==> config.mk <==
export PLATFORM = ihp-sg13g2
export DESIGN_NAME = csr_apb_master
export DESIGN_NICKNAME = d
export VERILOG_FILES = /design/src/rtl/csr_apb_master_pkg.sv /design/src/rtl/csr_apb_master.sv
export SDC_FILE = /design/constraint.sdc
export NUM_CORES = 1
export LEC_CHECK = 0
export ABC_AREA = 0
export BUFFER_PORTS_ARGS = -buffer_cell sg13g2_buf_4
export CAP_MARGIN = 30
export CORE_MARGIN = 30
export CORE_UTILIZATION = 30
export CTS_BUF_LIST = sg13g2_buf_4 sg13g2_buf_8
export DETAILED_ROUTE_END_ITERATION = 12
export HOLD_SLACK_MARGIN = 0.1
export PLACE_DENSITY = 0.64
export SETUP_SLACK_MARGIN = 0.05
export SLEW_MARGIN = 20
export SYNTH_ARGS = -nofsm -noshare
export SYNTH_HDL_FRONTEND = slang
export SYNTH_SLANG_ARGS = --single-unit
==> constraint.sdc <==
create_clock -name clk -period 1.6 [get_ports clk]
set_clock_uncertainty 0.05 [all_clocks]
set_input_delay 0.24 -clock clk [delete_from_list [all_inputs] [get_ports clk]]
set_output_delay 0.24 -clock clk [all_outputs]
set_load 0.05 [all_outputs]
==> src/rtl/csr_apb_master_pkg.sv <==
// Shared types and response codes for the CSR-to-APB bridge.
package csr_apb_master_pkg;

  typedef enum logic [1:0] {
    ST_IDLE   = 2'd0,
    ST_SETUP  = 2'd1,
    ST_ACCESS = 2'd2,
    ST_RESP   = 2'd3
  } state_t;

  localparam logic [1:0] RSP_OK       = 2'b00;
  localparam logic [1:0] RSP_SLVERR   = 2'b01;
  localparam logic [1:0] RSP_TIMEOUT  = 2'b10;
  localparam logic [1:0] RSP_MISALIGN = 2'b11;

  // Wait counter width: clog2(timeout+1), never below one bit.
  function automatic int unsigned cnt_width(input int unsigned timeout);
    int unsigned w;
    w = $clog2(timeout + 1);
    return (w < 1) ? 1 : w;
  endfunction

endpackage

==> src/rtl/csr_apb_master.sv <==
// Single-outstanding CSR command port bridged onto an APB requester.
module csr_apb_master
  import csr_apb_master_pkg::*;
#(
  parameter int unsigned ADDR_W  = 16,
  parameter int unsigned DATA_W  = 32,
  parameter int unsigned TIMEOUT = 255
) (
  input  logic                clk,
  input  logic                rst,
  input  logic                cmd_valid,
  output logic                cmd_ready,
  input  logic                cmd_write,
  input  logic [ADDR_W-1:0]   cmd_addr,
  input  logic [DATA_W-1:0]   cmd_wdata,
  input  logic [DATA_W/8-1:0] cmd_wstrb,
  output logic                rsp_valid,
  input  logic                rsp_ready,
  output logic [DATA_W-1:0]   rsp_rdata,
  output logic [1:0]          rsp_err,
  output logic                psel,
  output logic                penable,
  output logic                pwrite,
  output logic [ADDR_W-1:0]   paddr,
  output logic [DATA_W-1:0]   pwdata,
  output logic [DATA_W/8-1:0] pstrb,
  input  logic [DATA_W-1:0]   prdata,
  input  logic                pready,
  input  logic                pslverr
);

  localparam int unsigned CNT_W  = cnt_width(TIMEOUT);
  localparam bit          TO_EN  = (TIMEOUT != 0);
  localparam logic [CNT_W-1:0] TO_VAL = CNT_W'(TIMEOUT);

  state_t           state;
  logic [CNT_W-1:0] wait_cnt;
  logic             accept;
  logic             xfer_done;
  logic             timed_out;

  assign accept    = (state == ST_IDLE) && cmd_valid && cmd_ready;
  // Completion data is only looked at on a genuine APB handshake.
  assign xfer_done = (state == ST_ACCESS) && psel && penable && pready;
  assign timed_out = TO_EN && (state == ST_ACCESS) && !pready && (wait_cnt == TO_VAL);

  // FSM with all outputs registered; reset drops the APB strobes immediately.
  always_ff @(posedge clk or negedge rst) begin
    if (!rst) begin
      state     <= ST_IDLE;
      wait_cnt  <= '0;
      cmd_ready <= 1'b0;
      rsp_valid <= 1'b0;
      rsp_rdata <= '0;
      rsp_err   <= RSP_OK;
      psel      <= 1'b0;
      penable   <= 1'b0;
      pwrite    <= 1'b0;
      paddr     <= '0;
      pwdata    <= '0;
      pstrb     <= '0;
    end else begin
      case (state)
        ST_IDLE: begin
          cmd_ready <= 1'b1;
          if (accept) begin
            cmd_ready <= 1'b0;
            pwrite    <= cmd_write;
            paddr     <= cmd_addr;
            pwdata    <= cmd_wdata;
            pstrb     <= cmd_wstrb;
            if (cmd_addr[1:0] != 2'b00) begin
              state     <= ST_RESP;
              rsp_valid <= 1'b1;
              rsp_err   <= RSP_MISALIGN;
              rsp_rdata <= '0;
            end else begin
              state   <= ST_SETUP;
              psel    <= 1'b1;
              penable <= 1'b0;
            end
          end
        end

        ST_SETUP: begin
          state    <= ST_ACCESS;
          penable  <= 1'b1;
          wait_cnt <= '0;
        end

        ST_ACCESS: begin
          if (xfer_done) begin
            state     <= ST_RESP;
            psel      <= 1'b0;
            penable   <= 1'b0;
            rsp_valid <= 1'b1;
            rsp_err   <= pslverr ? RSP_SLVERR : RSP_OK;
            rsp_rdata <= pwrite ? '0 : prdata;
          end else if (timed_out) begin
            state     <= ST_RESP;
            psel      <= 1'b0;
            penable   <= 1'b0;
            rsp_valid <= 1'b1;
            rsp_err   <= RSP_TIMEOUT;
            rsp_rdata <= '0;
          end else if (wait_cnt != {CNT_W{1'b1}}) begin
            wait_cnt <= wait_cnt + CNT_W'(1);
          end
        end

        ST_RESP: begin
          if (rsp_ready) begin
            state     <= ST_IDLE;
            rsp_valid <= 1'b0;
            cmd_ready <= 1'b1;
          end
        end

        default: begin
          state     <= ST_IDLE;
          psel      <= 1'b0;
          penable   <= 1'b0;
          rsp_valid <= 1'b0;
          cmd_ready <= 1'b0;
        end
      endcase
    end
  end

endmodule

### After elaboration in Yosys (flattened, before gate mapping)

Cells that the tools add are included.

| word-level totals | value |
|---|---|
| flip-flop bits (word level) | 101 |
| input port bits | 91 |
| output and inout port bits | 91 |
| logic and storage cells | 88 |

| operators by class | value |
|---|---|
| $add $sub $neg | 1 |
| equal/unequal tests | 13 |
| multiplexer cells | 39 |
| reductions and logical operators | 23 |

Operators with widths:

| kind | count |
|---|---|
| $mux 32 | 5 |
| $pmux 32 s2 | 1 |
| $mux 8 | 3 |
| $mux 2 | 9 |
| $pmux 8 s2 | 1 |
| $reduce_and 4->1 | 4 |
| $mux 1 | 14 |
| $ne 2x2->1 const B | 5 |
| $add 8x1->8 const B | 1 |
| $eq 8x8->1 const B | 1 |
| $ne 8x8->1 const B | 1 |
| $pmux 2 s4 | 1 |
| $reduce_bool 2->1 | 4 |
| $logic_and 1x1->1 | 7 |
| $pmux 1 s3 | 2 |
| $reduce_bool 3->1 | 2 |
| $reduce_and 5->1 | 1 |
| $eq 2x2->1 const B | 2 |
| $ne 2x1->1 const B | 2 |
| $pmux 1 s2 | 2 |
| $pmux 2 s2 | 1 |
| $reduce_and 2->1 | 2 |
| $ne 3x3->1 const B | 1 |
| $reduce_and 3->1 | 1 |
| 3 further kinds | 3 |

### Depth between registers and ports, before layout

Gate-level depths: netlist (run 1).

| logic depth | value |
|---|---|
| word-level depth | 6 |
| depth in mapped cells | 7 |

### Worst setup path before layout (run 1)

No wires, ideal clock.

| path | value |
|---|---|
| path type | register to register |
| start | reg penable |
| end | reg rsp_err[0] |
| data arrival time | 1.047 ns |
| data required time | 1.428 ns |
| path slack | 0.381 ns |
| cell stages (with the launch flop) | 7 |
| path buffers | 2 |
| clock period less this slack | 1.219 ns |
| cells stage by stage | dfrbpq_1 -> and3_1 -> nor2_1 -> a221oi_1 -> buf_4 -> buf_8 -> o21ai_1 |

| on the way | value |
|---|---|
| cells in the longest elaborated chain, start to end | 4 |

RTL lines:

| item | line | source |
|---|---|---|
| start: declaration | csr_apb_master.sv:22 | `output logic penable,` |
| start signal: assignment | csr_apb_master.sv:57 | `penable <= 1'b0;` |
| start signal: assignment | csr_apb_master.sv:80 | `penable <= 1'b0;` |
| start signal: assignment | csr_apb_master.sv:87 | `penable <= 1'b1;` |
| $logic_and 1x1->1 * (2 in a row) | csr_apb_master.sv:44 | `assign xfer_done = (state == ST_ACCESS) && psel && penable && pready;` |
| $ne 3x3->1 (no line) or $mux 2 (tied branches) | -- |  |
| $reduce_and 4->1 (no line) or $pmux 2 s2 (tied branches) | -- |  |
| end signal: assignment | csr_apb_master.sv:97 | `rsp_err <= pslverr ? RSP_SLVERR : RSP_OK;` |
| end: declaration | csr_apb_master.sv:20 | `output logic [1:0] rsp_err,` |

Every way passes the cells marked *; elsewhere a longest branch is shown, timed or not.
A chain may end at the register's enable or synchronous reset.

### Worst setup path in the final report (run 1)

| path | value |
|---|---|
| start | reg wait_cnt[0] |
| end | reg rsp_rdata[7] |

| on the way | value |
|---|---|
| cells in the longest elaborated chain, start to end | 4 |

RTL lines:

| item | line | source |
|---|---|---|
| start: declaration | csr_apb_master.sv:37 | `logic [CNT_W-1:0] wait_cnt;` |
| start signal: assignment | csr_apb_master.sv:107 | `wait_cnt <= wait_cnt + CNT_W'(1);` |
| $eq 8x8->1 | csr_apb_master.sv:45 | `assign timed_out = TO_EN && (state == ST_ACCESS) && !pready && (wait_cnt == TO_VAL);` |
| $logic_and 1x1->1 | csr_apb_master.sv:45 |  |
| $ne 3x3->1 (no line) | -- |  |
| $reduce_and 4->1 (no line) | -- |  |
| end signal: assignment | csr_apb_master.sv:98 | `rsp_rdata <= pwrite ? '0 : prdata;` |
| end: declaration | csr_apb_master.sv:19 | `output logic [DATA_W-1:0] rsp_rdata,` |

No other way between the ends.

==> results of run 1 <==
==> kinds of logic (layout without fill, tap and decap cells) <==
logic type / count (synthesis) / count (layout) / share of synthesized area
muxes: 54 / 54 / 0.129
buffers and inverters: 52 / 292 / 0.0492
DFF: 101 / 101 / 0.654
AOI/OAI and AO/OA: 59 / 59 / 0.0799
and+or+nand+nor: 79 / 79 / 0.0875
==> layout make-up <==
cell class,instances,area share
sequential,101,0.454
multi-input combinational,192,0.206
timing repair buffer,228,0.280
clock inverter,11,0.00549
inverter,36,0.0180
clock buffer,17,0.0368
==> repair_timing <==
| action | 4_1_cts | 5_1_grt |
|---|---|---|
| resized for setup | 0 | 0 |
| hold endpoints to repair | 5 | 1 |
| setup buffers | 0 | 0 |
| hold buffers | 5 | 1 |
==> sequential cells by signal, summed over array words and instances, names as in the netlist <==
name       count
pwdata        32
rsp_rdata     32
paddr         16
wait_cnt       8
pstrb          4
rsp_err        2
state          2
cmd_ready      1
penable        1
psel           1
pwrite         1
rsp_valid      1
==> power by group through the flow <==
| stage | Clock (W) | Combinational, W | Sequential, W |
|---|---|---|---|
| finish | 0.00142 | 0.00377 | 0.00505 |
| global route | 0.00154 | 0.00396 | 0.00514 |
| CTS | 0.00146 | 0.00382 | 0.00507 |
| global placement | 0 | 0.00377 | 0.00508 |
| floorplan | 0 | 0.00101 | 0.00634 |
| detailed placement | 0 | 0.00379 | 0.00510 |
==> per-layer routing <==
metal / track usage / share of wire / vias up
Metal3: 0.0909 / 0.45 / 46
Metal2: 0.134 / 0.54 / 1512
Metal4: 0 / 0.0074 / 0
Metal5: 0 / 0 / -
Metal1: - / - / 1716
==> path summary, 6_finish.rpt <==
path | startpoint | to | slack [ns] | cells past startpoint
worst max register to register | wait_cnt[0]$_DFFE_PN0P_ | rsp_rdata[7]$_DFFE_PN0P_ | 0.20 | 6
max in group asynchronous | rst | pwdata[5]$_DFFE_PN0P_ | 0.83 | 3
worst min register to register | rsp_rdata[9]$_DFFE_PN0P_ | rsp_rdata[9]$_DFFE_PN0P_ | 0.25 | 2
worst max-delay path | wait_cnt[0]$_DFFE_PN0P_ | rsp_rdata[7]$_DFFE_PN0P_ | 0.20 | 6
min in group asynchronous | rst | pwdata[16]$_DFFE_PN0P_ | 0.16 | 1
worst min-delay path | prdata[17] | rsp_rdata[17]$_DFFE_PN0P_ | 0.12 | 3
==> cell usage after synthesis (all sizes together) <==
library cell / n / area (µm²)
nand2: 43 / 312
nand3b: 1 / 12.7
a21oi: 7 / 63.5
or2: 3 / 27.2
nor4: 1 / 10.9
nor3: 3 / 34.5
a21o: 7 / 88.9
dfrbpq: 101 / 4950
o21ai: 37 / 336
nand3: 3 / 27.2
mux2: 54 / 980
or3: 1 / 12.7
nand2b: 2 / 23.6
nor2b: 2 / 18.1
and2: 6 / 54.4
and4: 2 / 29.0
a221oi: 8 / 116
and3: 1 / 12.7
nor2: 9 / 65.3
nand4: 2 / 21.8
inv: 36 / 196
buf: 16 / 176
==> cells in the final DEF (no fill, tap or decap), types with 3 or more instances in the layout <==
| master | instances |
|---|---|
| nand3_1 | 3 |
| o21ai_1 | 37 |
| inv_1 | 47 |
| nor2_1 | 9 |
| buf_4 | 183 |
| nand2_1 | 43 |
| or2_1 | 3 |
| a21o_1 | 7 |
| a221oi_1 | 8 |
| buf_1 | 35 |
| and2_1 | 6 |
| mux2_1 | 54 |
| buf_2 | 3 |
| a21oi_1 | 7 |
| dlygate4sd3_1 | 6 |
| buf_8 | 18 |
| dfrbpq_1 | 101 |
==> stage by stage <==
| stage | cell area [µm²] | utilization | instances | worst slack, ns | hold slack [ns] |
|---|---|---|---|---|---|
| 2_1_floorplan | 7570 | - | 345 | 0.381 | 0.225 |
| 3_3_place_gp | 10400 | 0.422 | 551 | 0.267 | 0.242 |
| 3_5_place_dp | 10400 | 0.422 | 551 | 0.167 | 0.242 |
| 4_1_cts | 10900 | 0.444 | 584 | 0.221 | 0.100 |
| 5_1_grt | 10900 | 0.444 | 585 | 0.137 | 0.101 |
| 6_report | 10900 | 0.444 | 585 | 0.204 | 0.120 |
==> tightest hold or removal path, delay by kind of cell <==
kind                   cells  cell delay [ns]
buffers and inverters      1             0.06
AND/OR/NAND/NOR            1             0.03
AO/OA/AOI/OAI              1             0.04
==> summary.txt, run 1 <==
Cells and area
  – Layout fillers: approximately 1400
  – # diodes: 0
  – Multi-input gate area: 0.00225 mm²
  – Layout Nets: around 670
  – FF/Latch Area: 0.00495 mm²
  – Area delta synth->final: 44.2%
  – Proportion of layout cells with a drive suffix above 1: 0.352

Timing
  – RSZ-0062 raised after global routing: false
  – Period minus WS final: ~1.4 ns
  – Slew margin rel.: 0.854
  – Hold Violations, Final: 0
  – Max-fanout violation count: 1
  – Setup Total Neg Slack: 0 ns
  – Final Setup Violations: 0
  – Final Cycle Share: 0.873
  – Slew @ Worst Pin: between 0.3 and 0.4 ns
  – Max Clock Freq: 716 MHz
  – Final Slew Violations: 0

Yosys
  – Mapped Area: 0.00757 mm²
  – Synth warn: 1
  – Post-synth cell types: 27
  – Mapped Cells: ~350
  – FF+latch count, synth: approximately 100
  – Syn_nets: 436
  – Seq/Total Area, Yosys: 0.654
  – Syn avg cell area: between 20 and 25 µm²

Die
  – Well Taps: 0
  – Die height: around 220 µm
  – Io pins: roughly 180
  – Core ar.: 0.0245 mm²
  – Die area: between 0.04 and 0.05 mm²
  – Die X: 219 µm
  – Initial Utilization: 0.308
  – Row cnt: 41

Clock tree
  – Root Driver: buf_8
  – CTS tree: done
  – Total CTS buffers: 17
  – CTS sink count: 101
  – Clock tree buffer depth: 2
  – H-tree depth: 4
  – Clock Latency Late Sink: about 0.23 ns
  – CTS clk-pin slew, worst paths: roughly 0.03 ns

Status
  – Status: finished, violations left
  – Failing checks: fanout limit

Detailed routing
  – Count of nets left with antenna violations after detail routing: 0
  – Mean number of vias per cell: 5.60
  – DR DRC count: 0
  – Routed vias: approximately 3300
  – Total wire length: roughly 20000 µm
  – DR WL Metal4: between 100 and 150 µm
  – First DRT Iteration DRCs: about 140
  – Drt pass-1 iters: 4
  – Metal2 wire length: ~11000 µm
  – Routed len/inst: about 34 µm
  – Routed wl Metal3: around 9000 µm

Power
  – Pint: around 0.0070 W
  – Power consumption: 0.0102 W
  – Flop pwr share: 0.494
  – Clock power frac: 0.138
  – Leak: around 940 nW
  – Switching Share: 0.315
  – Worst ir drop on vdd: around 22 mV
  – Sw Pwr: ~0.0032 W
  – P per Cell Area: 938 mW/mm²
  – Comb pwr share: 0.368

Setup path
  – Crit end category: register
  – Kind of critical path: register to register
  – CP arrival: roughly 1.5 ns
  – CP max-delay cell: a221oi_1
  – Worst Path Buf+Inv: 2
  – CP max FO: 8
  – CP top delay family: compound AO/OA/AOI/OAI gates
  – CP max stage delay: about 0.25 ns
  – Crit path cell chain: and4_1 -> nand3b_1 -> a221oi_1 -> buf_8 -> buf_1 -> o21ai_1
  – Worst endpoint required time: 1.65 ns
  – Startpoint class of the critical path: register

Run
  – Max_cap viols: 0

Worst hold path
  – Hold Path Class: input port to register

GRT
  – GRT Resource Usage Total: 0.0551
  – Vias in the first global route: between 3000 and 4000
  – First-pass GRT wire length: between 20000 and 30000 µm
  – Largest net degree at the start of global routing: 17
  – Initial antenna violation count: 0
  – GRT overflow: 0

Placed design
  – Port bufs: ~180
  – HPWL after DPL: around 17000 µm
  – Gpl congestion: 0.585
Power figures use the tool's default switching activity.
==> inputs of run 2 (changes only) <==
Settings changed: BUFFER_PORTS_ARGS -buffer_cell sg13g2_buf_4 to -buffer_cell sg13g2_buf_2, CTS_CLUSTER_SIZE from default to 5.
Clock period 1.6 ns to 1.75 ns, I/O delays scaled along.
==> run 2 against run 1 <==
Against the previous run:
- the flow still finishes with violations (fanout limit)
- critical path depth is the same
- hold slack gained 0.021 ns
- global-route usage shrank 0.14 points
- clock-buffer cell count is the same
- total power shrank 13%
- sequential share of layout area grew 5.0 points
- utilization shrank 4.4 points
==> summary.txt, run 2 (synthesis results as in run 1) <==
Status
  – Status: finished, violations left
  – Failing checks: fanout limit

Detailed routing
  – Count of nets left with antenna violations after detail routing: 0 (unchanged)
  – Routed len/inst: 33.3 µm (-2.4%)
  – First DRT Iteration DRCs: 118 (-17%)
  – DR DRC count: 0 (unchanged)
  – Metal2 wire length: 10200 µm (-5.5%)
  – Routed wl Metal3: 9150 µm (+1.2%)
  – Total wire length: 19400 µm (-2.9%)
  – Mean number of vias per cell: 5.67 (+1.3%)
  – Routed vias: 3299 (+0.76%)
  – DR WL Metal4: 63 µm (-57%)
  – Drt pass-1 iters: 4 (unchanged)

Setup path
  – Startpoint class of the critical path: register
  – Kind of critical path: register to register
  – Worst R2R Setup Slack: 0.37 ns (+0.17 ns)
  – CP max FO: 8 (unchanged)
  – Register-to-Register Path Depth: 6 (unchanged)
  – Worst endpoint required time: 1.81 ns (+0.16 ns)
  – Crit end category: register
  – CP arrival: 1.44 ns (about the same)

Clock tree
  – Hold-fix buffers, CTS: 0 (-5)
  – Root Driver: buf_8
  – CTS clk-pin slew, worst paths: 0.03 ns (about the same)
  – Clock tree buffer depth: 2 (unchanged)
  – CTS tree: done
  – Post-cts resize count: 0 (unchanged)
  – Clock Latency Late Sink: 0.23 ns (about the same)
  – H-tree depth: 4 (unchanged)
  – CTS sink count: 101 (unchanged)
  – Total CTS buffers: 17 (unchanged)
  – Setup bufs post-CTS: 0 (unchanged)

Cells and area
  – Proportion of layout cells with a drive suffix above 1: 0.356 (+0.00353)
  – Commonest non-fill, non-tap cells in the layout: buf_2 (186), dfrbpq_1 (101), mux2_1 (54)
  – Post-route cell area: 0.00984 mm² (-9.8%)
  – # diodes: 0 (unchanged)
  – Leading cell type in the layout, fill and taps excluded: buf_2
  – Layout Nets: 664 (-0.45%)
  – Top flop regs: pwdata (32), rsp_rdata (32), paddr (16)
  – Area delta synth->final: 30.0%

Run
  – Max_cap viols: 0 (unchanged)

Die
  – Row cnt: 41 (unchanged)
  – Initial Utilization: 0.308 (unchanged)
  – Core ar.: 0.0245 mm² (unchanged)
  – Io pins: 182 (unchanged)
  – Die X: 219 µm (unchanged)
  – Die height: 219 µm (unchanged)
  – Well Taps: 0 (unchanged)
  – Die area: 0.0479 mm² (unchanged)

GRT
  – Initial antenna violation count: 0 (unchanged)
  – Vias in the first global route: 3637 (+4.2%)
  – Largest net degree at the start of global routing: 17 (unchanged)
  – GRT overflow: 0 (unchanged)
  – GRT Resource Usage Total: 0.0537 (-0.00136)
  – First-pass GRT wire length: 28000 µm (-1.8%)

Timing
  – Slew margin rel.: 0.856 (+0.00249)
  – Final Slew Violations: 0 (unchanged)
  – Period minus WS final: 1.38 ns (-0.0184 ns)
  – RSZ-0062 raised after global routing: false
  – Final Cycle Share: 0.787 (-0.0853)
  – Max-fanout violation count: 1 (unchanged)
  – Setup Total Neg Slack: 0 ns (unchanged)
  – Max Clock Freq: 726 MHz (+1.3%)
  – Slew @ Worst Pin: 0.360 ns (-0.00623 ns)
  – Final Setup Violations: 0 (unchanged)
  – Hold Violations, Final: 0 (unchanged)

Worst hold path
  – Hold depth: 3 (unchanged)
  – Hold Path Class: input port to register

Power
  – P per Cell Area: 908 mW/mm² (-3.2%)
  – Leak: 981 nW (+4.3%)
  – Worst ir drop on vdd: 5.31 mV (-76%)

Placed design
  – HPWL after DPL: 16100 µm (-4.1%)
  – Gpl congestion: 0.588 (+0.44%)
  – Port bufs: 181 (unchanged)
  – Post-DP Area: 0.00938 mm² (-9.4%)
-- run 2: stage by stage --
step | power, W | cells | util | setup slack (ns) | hold WS, ns
3_3_place_gp | 0.00766 | 554 | 0.382 | 0.321 | 0.236
4_1_cts | 0.00902 | 582 | 0.401 | 0.361 | 0.122
2_1_floorplan | 0.00672 | 345 | - | 0.531 | 0.225
3_5_place_dp | 0.00769 | 554 | 0.382 | 0.282 | 0.239
6_report | 0.00893 | 582 | 0.401 | 0.372 | 0.141
5_1_grt | 0.00932 | 582 | 0.401 | 0.255 | 0.121
-- run 2: worst paths after layout --
kind | start | endpoint
max reg2reg | wait_cnt[4]$_DFFE_PN0P_ | rsp_rdata[22]$_DFFE_PN0P_
min | prdata[18] | rsp_rdata[18]$_DFFE_PN0P_
min reg2reg | rsp_err[1]$_DFFE_PN0P_ | rsp_err[1]$_DFFE_PN0P_
min in group asynchronous | rst | paddr[15]$_DFFE_PN0P_
max in group asynchronous | rst | rsp_rdata[17]$_DFFE_PN0P_
max | wait_cnt[4]$_DFFE_PN0P_ | rsp_rdata[22]$_DFFE_PN0P_
-- run 2: where the power goes --
part | internal, W | switching (W)
combinational | 0.00102 | 0.00203
clock | 0.000727 | 0.000575
sequential | 0.00428 | 0.000305
-- run 2: worst max-delay path: stages, from the launching register on --
cell and delay (ns):
dfrbpq_1 0.23, and4_1 0.18, nand3b_1 0.12, a221oi_1 0.17
buf_1 0.20, buf_1 0.21, o21ai_1 0.09
-- run 2: metal layers --
metal   share of wire  track usage  vias up
Metal1              -            -     1708
Metal2           0.53        0.126     1573
Metal3           0.47       0.0919       18
Metal4         0.0032            0        0
Metal5              0            0        -
-- run 2: area by class of cell --
class | count | area [µm²]
clock inverter | 11 | 59.9
clock buffer | 17 | 401
timing repair buffer | 225 | 1980
inverter | 36 | 196
fill | 1505 | 14700
multi-input combinational | 192 | 2250
sequential | 101 | 4950
==> inputs of run 3 (changes only) <==
Settings changed: ABC_AREA 0 to 1.
Clock period 1.75 ns to 1.32 ns, I/O delays scaled along.
==> run 3 against run 2 <==
Against the previous run:
- the run still ends with fanout limit unresolved
- largest power group unchanged
- global-route usage increased by 0.53 points
- hold slack improved by 0.0027 ns
- flip-flop and latch count unchanged
- register-to-register slack got worse by 0.23 ns
- synthesized area increased by 0.22%
- clock power increased by 32%
- clock-buffer cell count unchanged
- combinational power increased by 41%
- design area increased by 16%
==> summary.txt, run 3 <==
Status
  – Status: finished, violations left
  – Failing checks: fanout limit

Setup path
  – Worst Path Buf+Inv: 2 (unchanged)
  – WP depth: 5 (-1)
  – CP max-delay cell: buf_1
  – Crit path cell chain: nor2_2 -> nor2b_1 -> buf_2 -> buf_1 -> mux2_1
  – Register-to-Register Path Depth: 5 (-1)
  – CP max FO: 7 (-1)
  – CP arrival: 1.25 ns (-0.19 ns)
  – Startpoint class of the critical path: register
  – Kind of critical path: register to register
  – CP max stage delay: 0.21 ns (-0.02 ns)
  – FF-to-FF End: pwdata[13]$_DFFE_PN0P_
  – CP endpoint: pwdata[13]$_DFFE_PN0P_
  – Reg-to-reg critical path startpoint: state[1]$_DFFE_PN0P_
  – CP top delay family: buffers and inverters
  – Crit path launch: state[1]$_DFFE_PN0P_
  – Worst R2R Setup Slack: 0.14 ns (-0.23 ns)
  – Crit end category: register
  – Worst endpoint required time: 1.39 ns (-0.42 ns)

Yosys
  – Top post-synthesis cells by count: nand2_1 (117), dfrbpq_1 (101), mux2_1 (51)
  – Top cell type's share of synthesized area: 0.653 (-0.00141)
  – Yosys top cell by area: dfrbpq_1
  – FF+latch count, synth: 101 (unchanged)
  – Synth top area cells: dfrbpq_1 (65%), mux2_1 (12%), nand2_1 (11%), a21oi_1 (1.7%), nor2_1 (1.1%)
  – Syn_nets: 448 (+2.8%)
  – Syn avg cell area: 21.2 µm² (-3.2%)
  – Top_reg_cell synth: dfrbpq_1
  – Synth warn: 1 (unchanged)
  – Count leader, synth: nand2_1
  – Mapped Area: 0.00758 mm² (+0.22%)
  – Post-synth cell types: 23 (-15%)
  – Seq/Total Area, Yosys: 0.653 (-0.00141)
  – Mapped Cells: 357 (+3.5%)

GRT
  – GRT overflow: 0 (unchanged)
  – First-pass GRT wire length: 30600 µm (+9.3%)
  – Initial antenna violation count: 0 (unchanged)
  – Largest net degree at the start of global routing: 17 (unchanged)
  – Vias in the first global route: 3962 (+8.9%)
  – GRT Resource Usage Total: 0.0590 (+0.00526)

Clock tree
  – Total CTS buffers: 17 (unchanged)
  – H-tree depth: 4 (unchanged)
  – CTS sink count: 101 (unchanged)
  – CTS tree: done
  – CTS clk-pin slew, worst paths: 0.03 ns (about the same)
  – Clock tree buffer depth: 2 (unchanged)
  – Root Driver: buf_8
  – Clock Latency Late Sink: 0.23 ns (about the same)

Cells and area
  – Multi-input gate area: 0.00235 mm² (+4.7%)
  – Post-Layout Cell Count: 697 (+20%)
  – # diodes: 0 (unchanged)
  – Leading cell type in the layout, fill and taps excluded: buf_2
  – Top flop regs: pwdata (32), rsp_rdata (32), paddr (16)
  – FF/Latch Area: 0.00495 mm² (+0.11%)
  – Proportion of layout cells with a drive suffix above 1: 0.324 (-0.0314)
  – Final core occ: 0.464 (+0.0634)
  – Layout Nets: 779 (+17%)
  – Commonest non-fill, non-tap cells in the layout: buf_2 (191), nand2_1 (116), dfrbpq_1 (98)
  – Area delta synth->final: 50.3%
  – Layout fillers: 1380 (-8.3%)

Die
  – Initial Utilization: 0.309 (+0.000665)
  – Well Taps: 0 (unchanged)
  – Die area: 0.0480 mm² (+0.16%)
  – Die X: 219 µm (about the same)
  – Row cnt: 41 (unchanged)
  – Core ar.: 0.0245 mm² (unchanged)
  – Io pins: 182 (unchanged)
  – Die height: 219 µm (about the same)

Timing
  – Final Slew Violations: 0 (unchanged)
  – RSZ-0062 raised after global routing: true
  – Final Setup Violations: 0 (unchanged)
  – Slew @ Worst Pin: 0.238 ns (-0.122 ns)
  – Post-route worst setup slack: 0.138 ns (-0.234 ns)
  – Hold WS: 0.144 ns (+0.00273 ns)
  – Final Cycle Share: 0.895 (+0.108)
  – Period minus WS final: 1.18 ns (-0.196 ns)
  – Setup Total Neg Slack: 0 ns (unchanged)
  – Max Clock Freq: 846 MHz (+17%)
  – Slew margin rel.: 0.905 (+0.0486)
  – Max-fanout violation count: 1 (unchanged)
  – Hold Violations, Final: 0 (unchanged)

Detailed routing
  – First DRT Iteration DRCs: 155 (+31%)
  – Drt pass-1 iters: 6 (+2)
  – Total wire length: 21400 µm (+10%)
  – Mean number of vias per cell: 5.31 (-6.3%)
  – DR DRC count: 0 (unchanged)
  – Count of nets left with antenna violations after detail routing: 0 (unchanged)
  – Routed len/inst: 30.7 µm (-7.8%)
  – Routed vias: 3700 (+12%)

Power
  – Worst ir drop on vdd: 10.8 mV (+100%)
  – Leak: 920 nW (-6.3%)
  – P per Cell Area: 1050 mW/mm² (+15%)

Run
  – Max_cap viols: 0 (unchanged)

Placed design
  – HPWL after DPL: 16100 µm (-0.32%)
  – Port bufs: 181 (unchanged)
  – Gpl congestion: 0.589 (+0.20%)
  – Pre-CTS WS: 0.0142 ns (-0.267 ns)
  – # placed instances: 573 (+3.4%)

Worst hold path
  – Hold depth: 3 (unchanged)
  – Hold Path Class: input port to register
[run 3: worst min path at each step]
stage / start / to / slack, ns
after floorplan: wait_cnt[3]$_DFFE_PN0P_ / wait_cnt[3]$_DFFE_PN0P_ / 0.21
after global placement: wait_cnt[3]$_DFFE_PN0P_ / wait_cnt[3]$_DFFE_PN0P_ / 0.23
after detailed placement: rsp_rdata[24]$_DFFE_PN0P_ / rsp_rdata[24]$_DFFE_PN0P_ / 0.23
after CTS: cmd_wdata[26] / pwdata[26]$_DFFE_PN0P_ / 0.10
after global routing: rst / pstrb[0]$_DFFE_PN0P_ / 0.13
final: pslverr / rsp_err[0]$_DFFE_PN0P_ / 0.14
[run 3: logic make-up after synthesis]
family                 synth area share
DFF                               0.653
and+or+nand+nor                   0.161
AOI/OAI and AO/OA                0.0263
muxes                             0.122
buffers and inverters            0.0383
[run 3: final cells by class]
| class | count | area share |
|---|---|---|
| timing repair buffer | 325 | 0.312 |
| multi-input combinational | 229 | 0.206 |
| sequential | 101 | 0.435 |
| clock inverter | 11 | 0.00526 |
| clock buffer | 17 | 0.0352 |
| inverter | 14 | 0.00685 |
[run 3: power by group]
group	internal [W]	switching, W	total [W]
registers	0.00555	0.000355	0.00591
logic	0.00159	0.00272	0.00431
clock network	0.000964	0.000755	0.00172
[run 3: timing repair]
item / in CTS / in global routing
setup buffers: 2 / 8
cloned: 0 / 0
gates resized for setup: 0 / 7
setup endpoints to repair: 9 / 32
hold endpoints to repair: 84 / 2
pin swaps: 1 / 4
hold buffers: 84 / 2
[run 3: per-stage QoR]
step | power [W] | cell area (µm²)
after floorplan | 0.00878 | 7580
after global placement | 0.0100 | 9420
after detailed placement | 0.0100 | 9420
after CTS | 0.0120 | 11300
after global routing | 0.0125 | 11400
final | 0.0119 | 11400
[run 3: layer usage]
layer,wire (µm),GRT usage,vias up
Metal5,0,0,-
Metal1,-,-,1923
Metal3,9120,0.0923,73
Metal4,487,0.00145,0
Metal2,11800,0.148,1704
[run 3: tightest hold or removal path, stage by stage]
cell and delay, ns:
buf_2 0.06, a21oi_1 0.07, o21ai_1 0.06
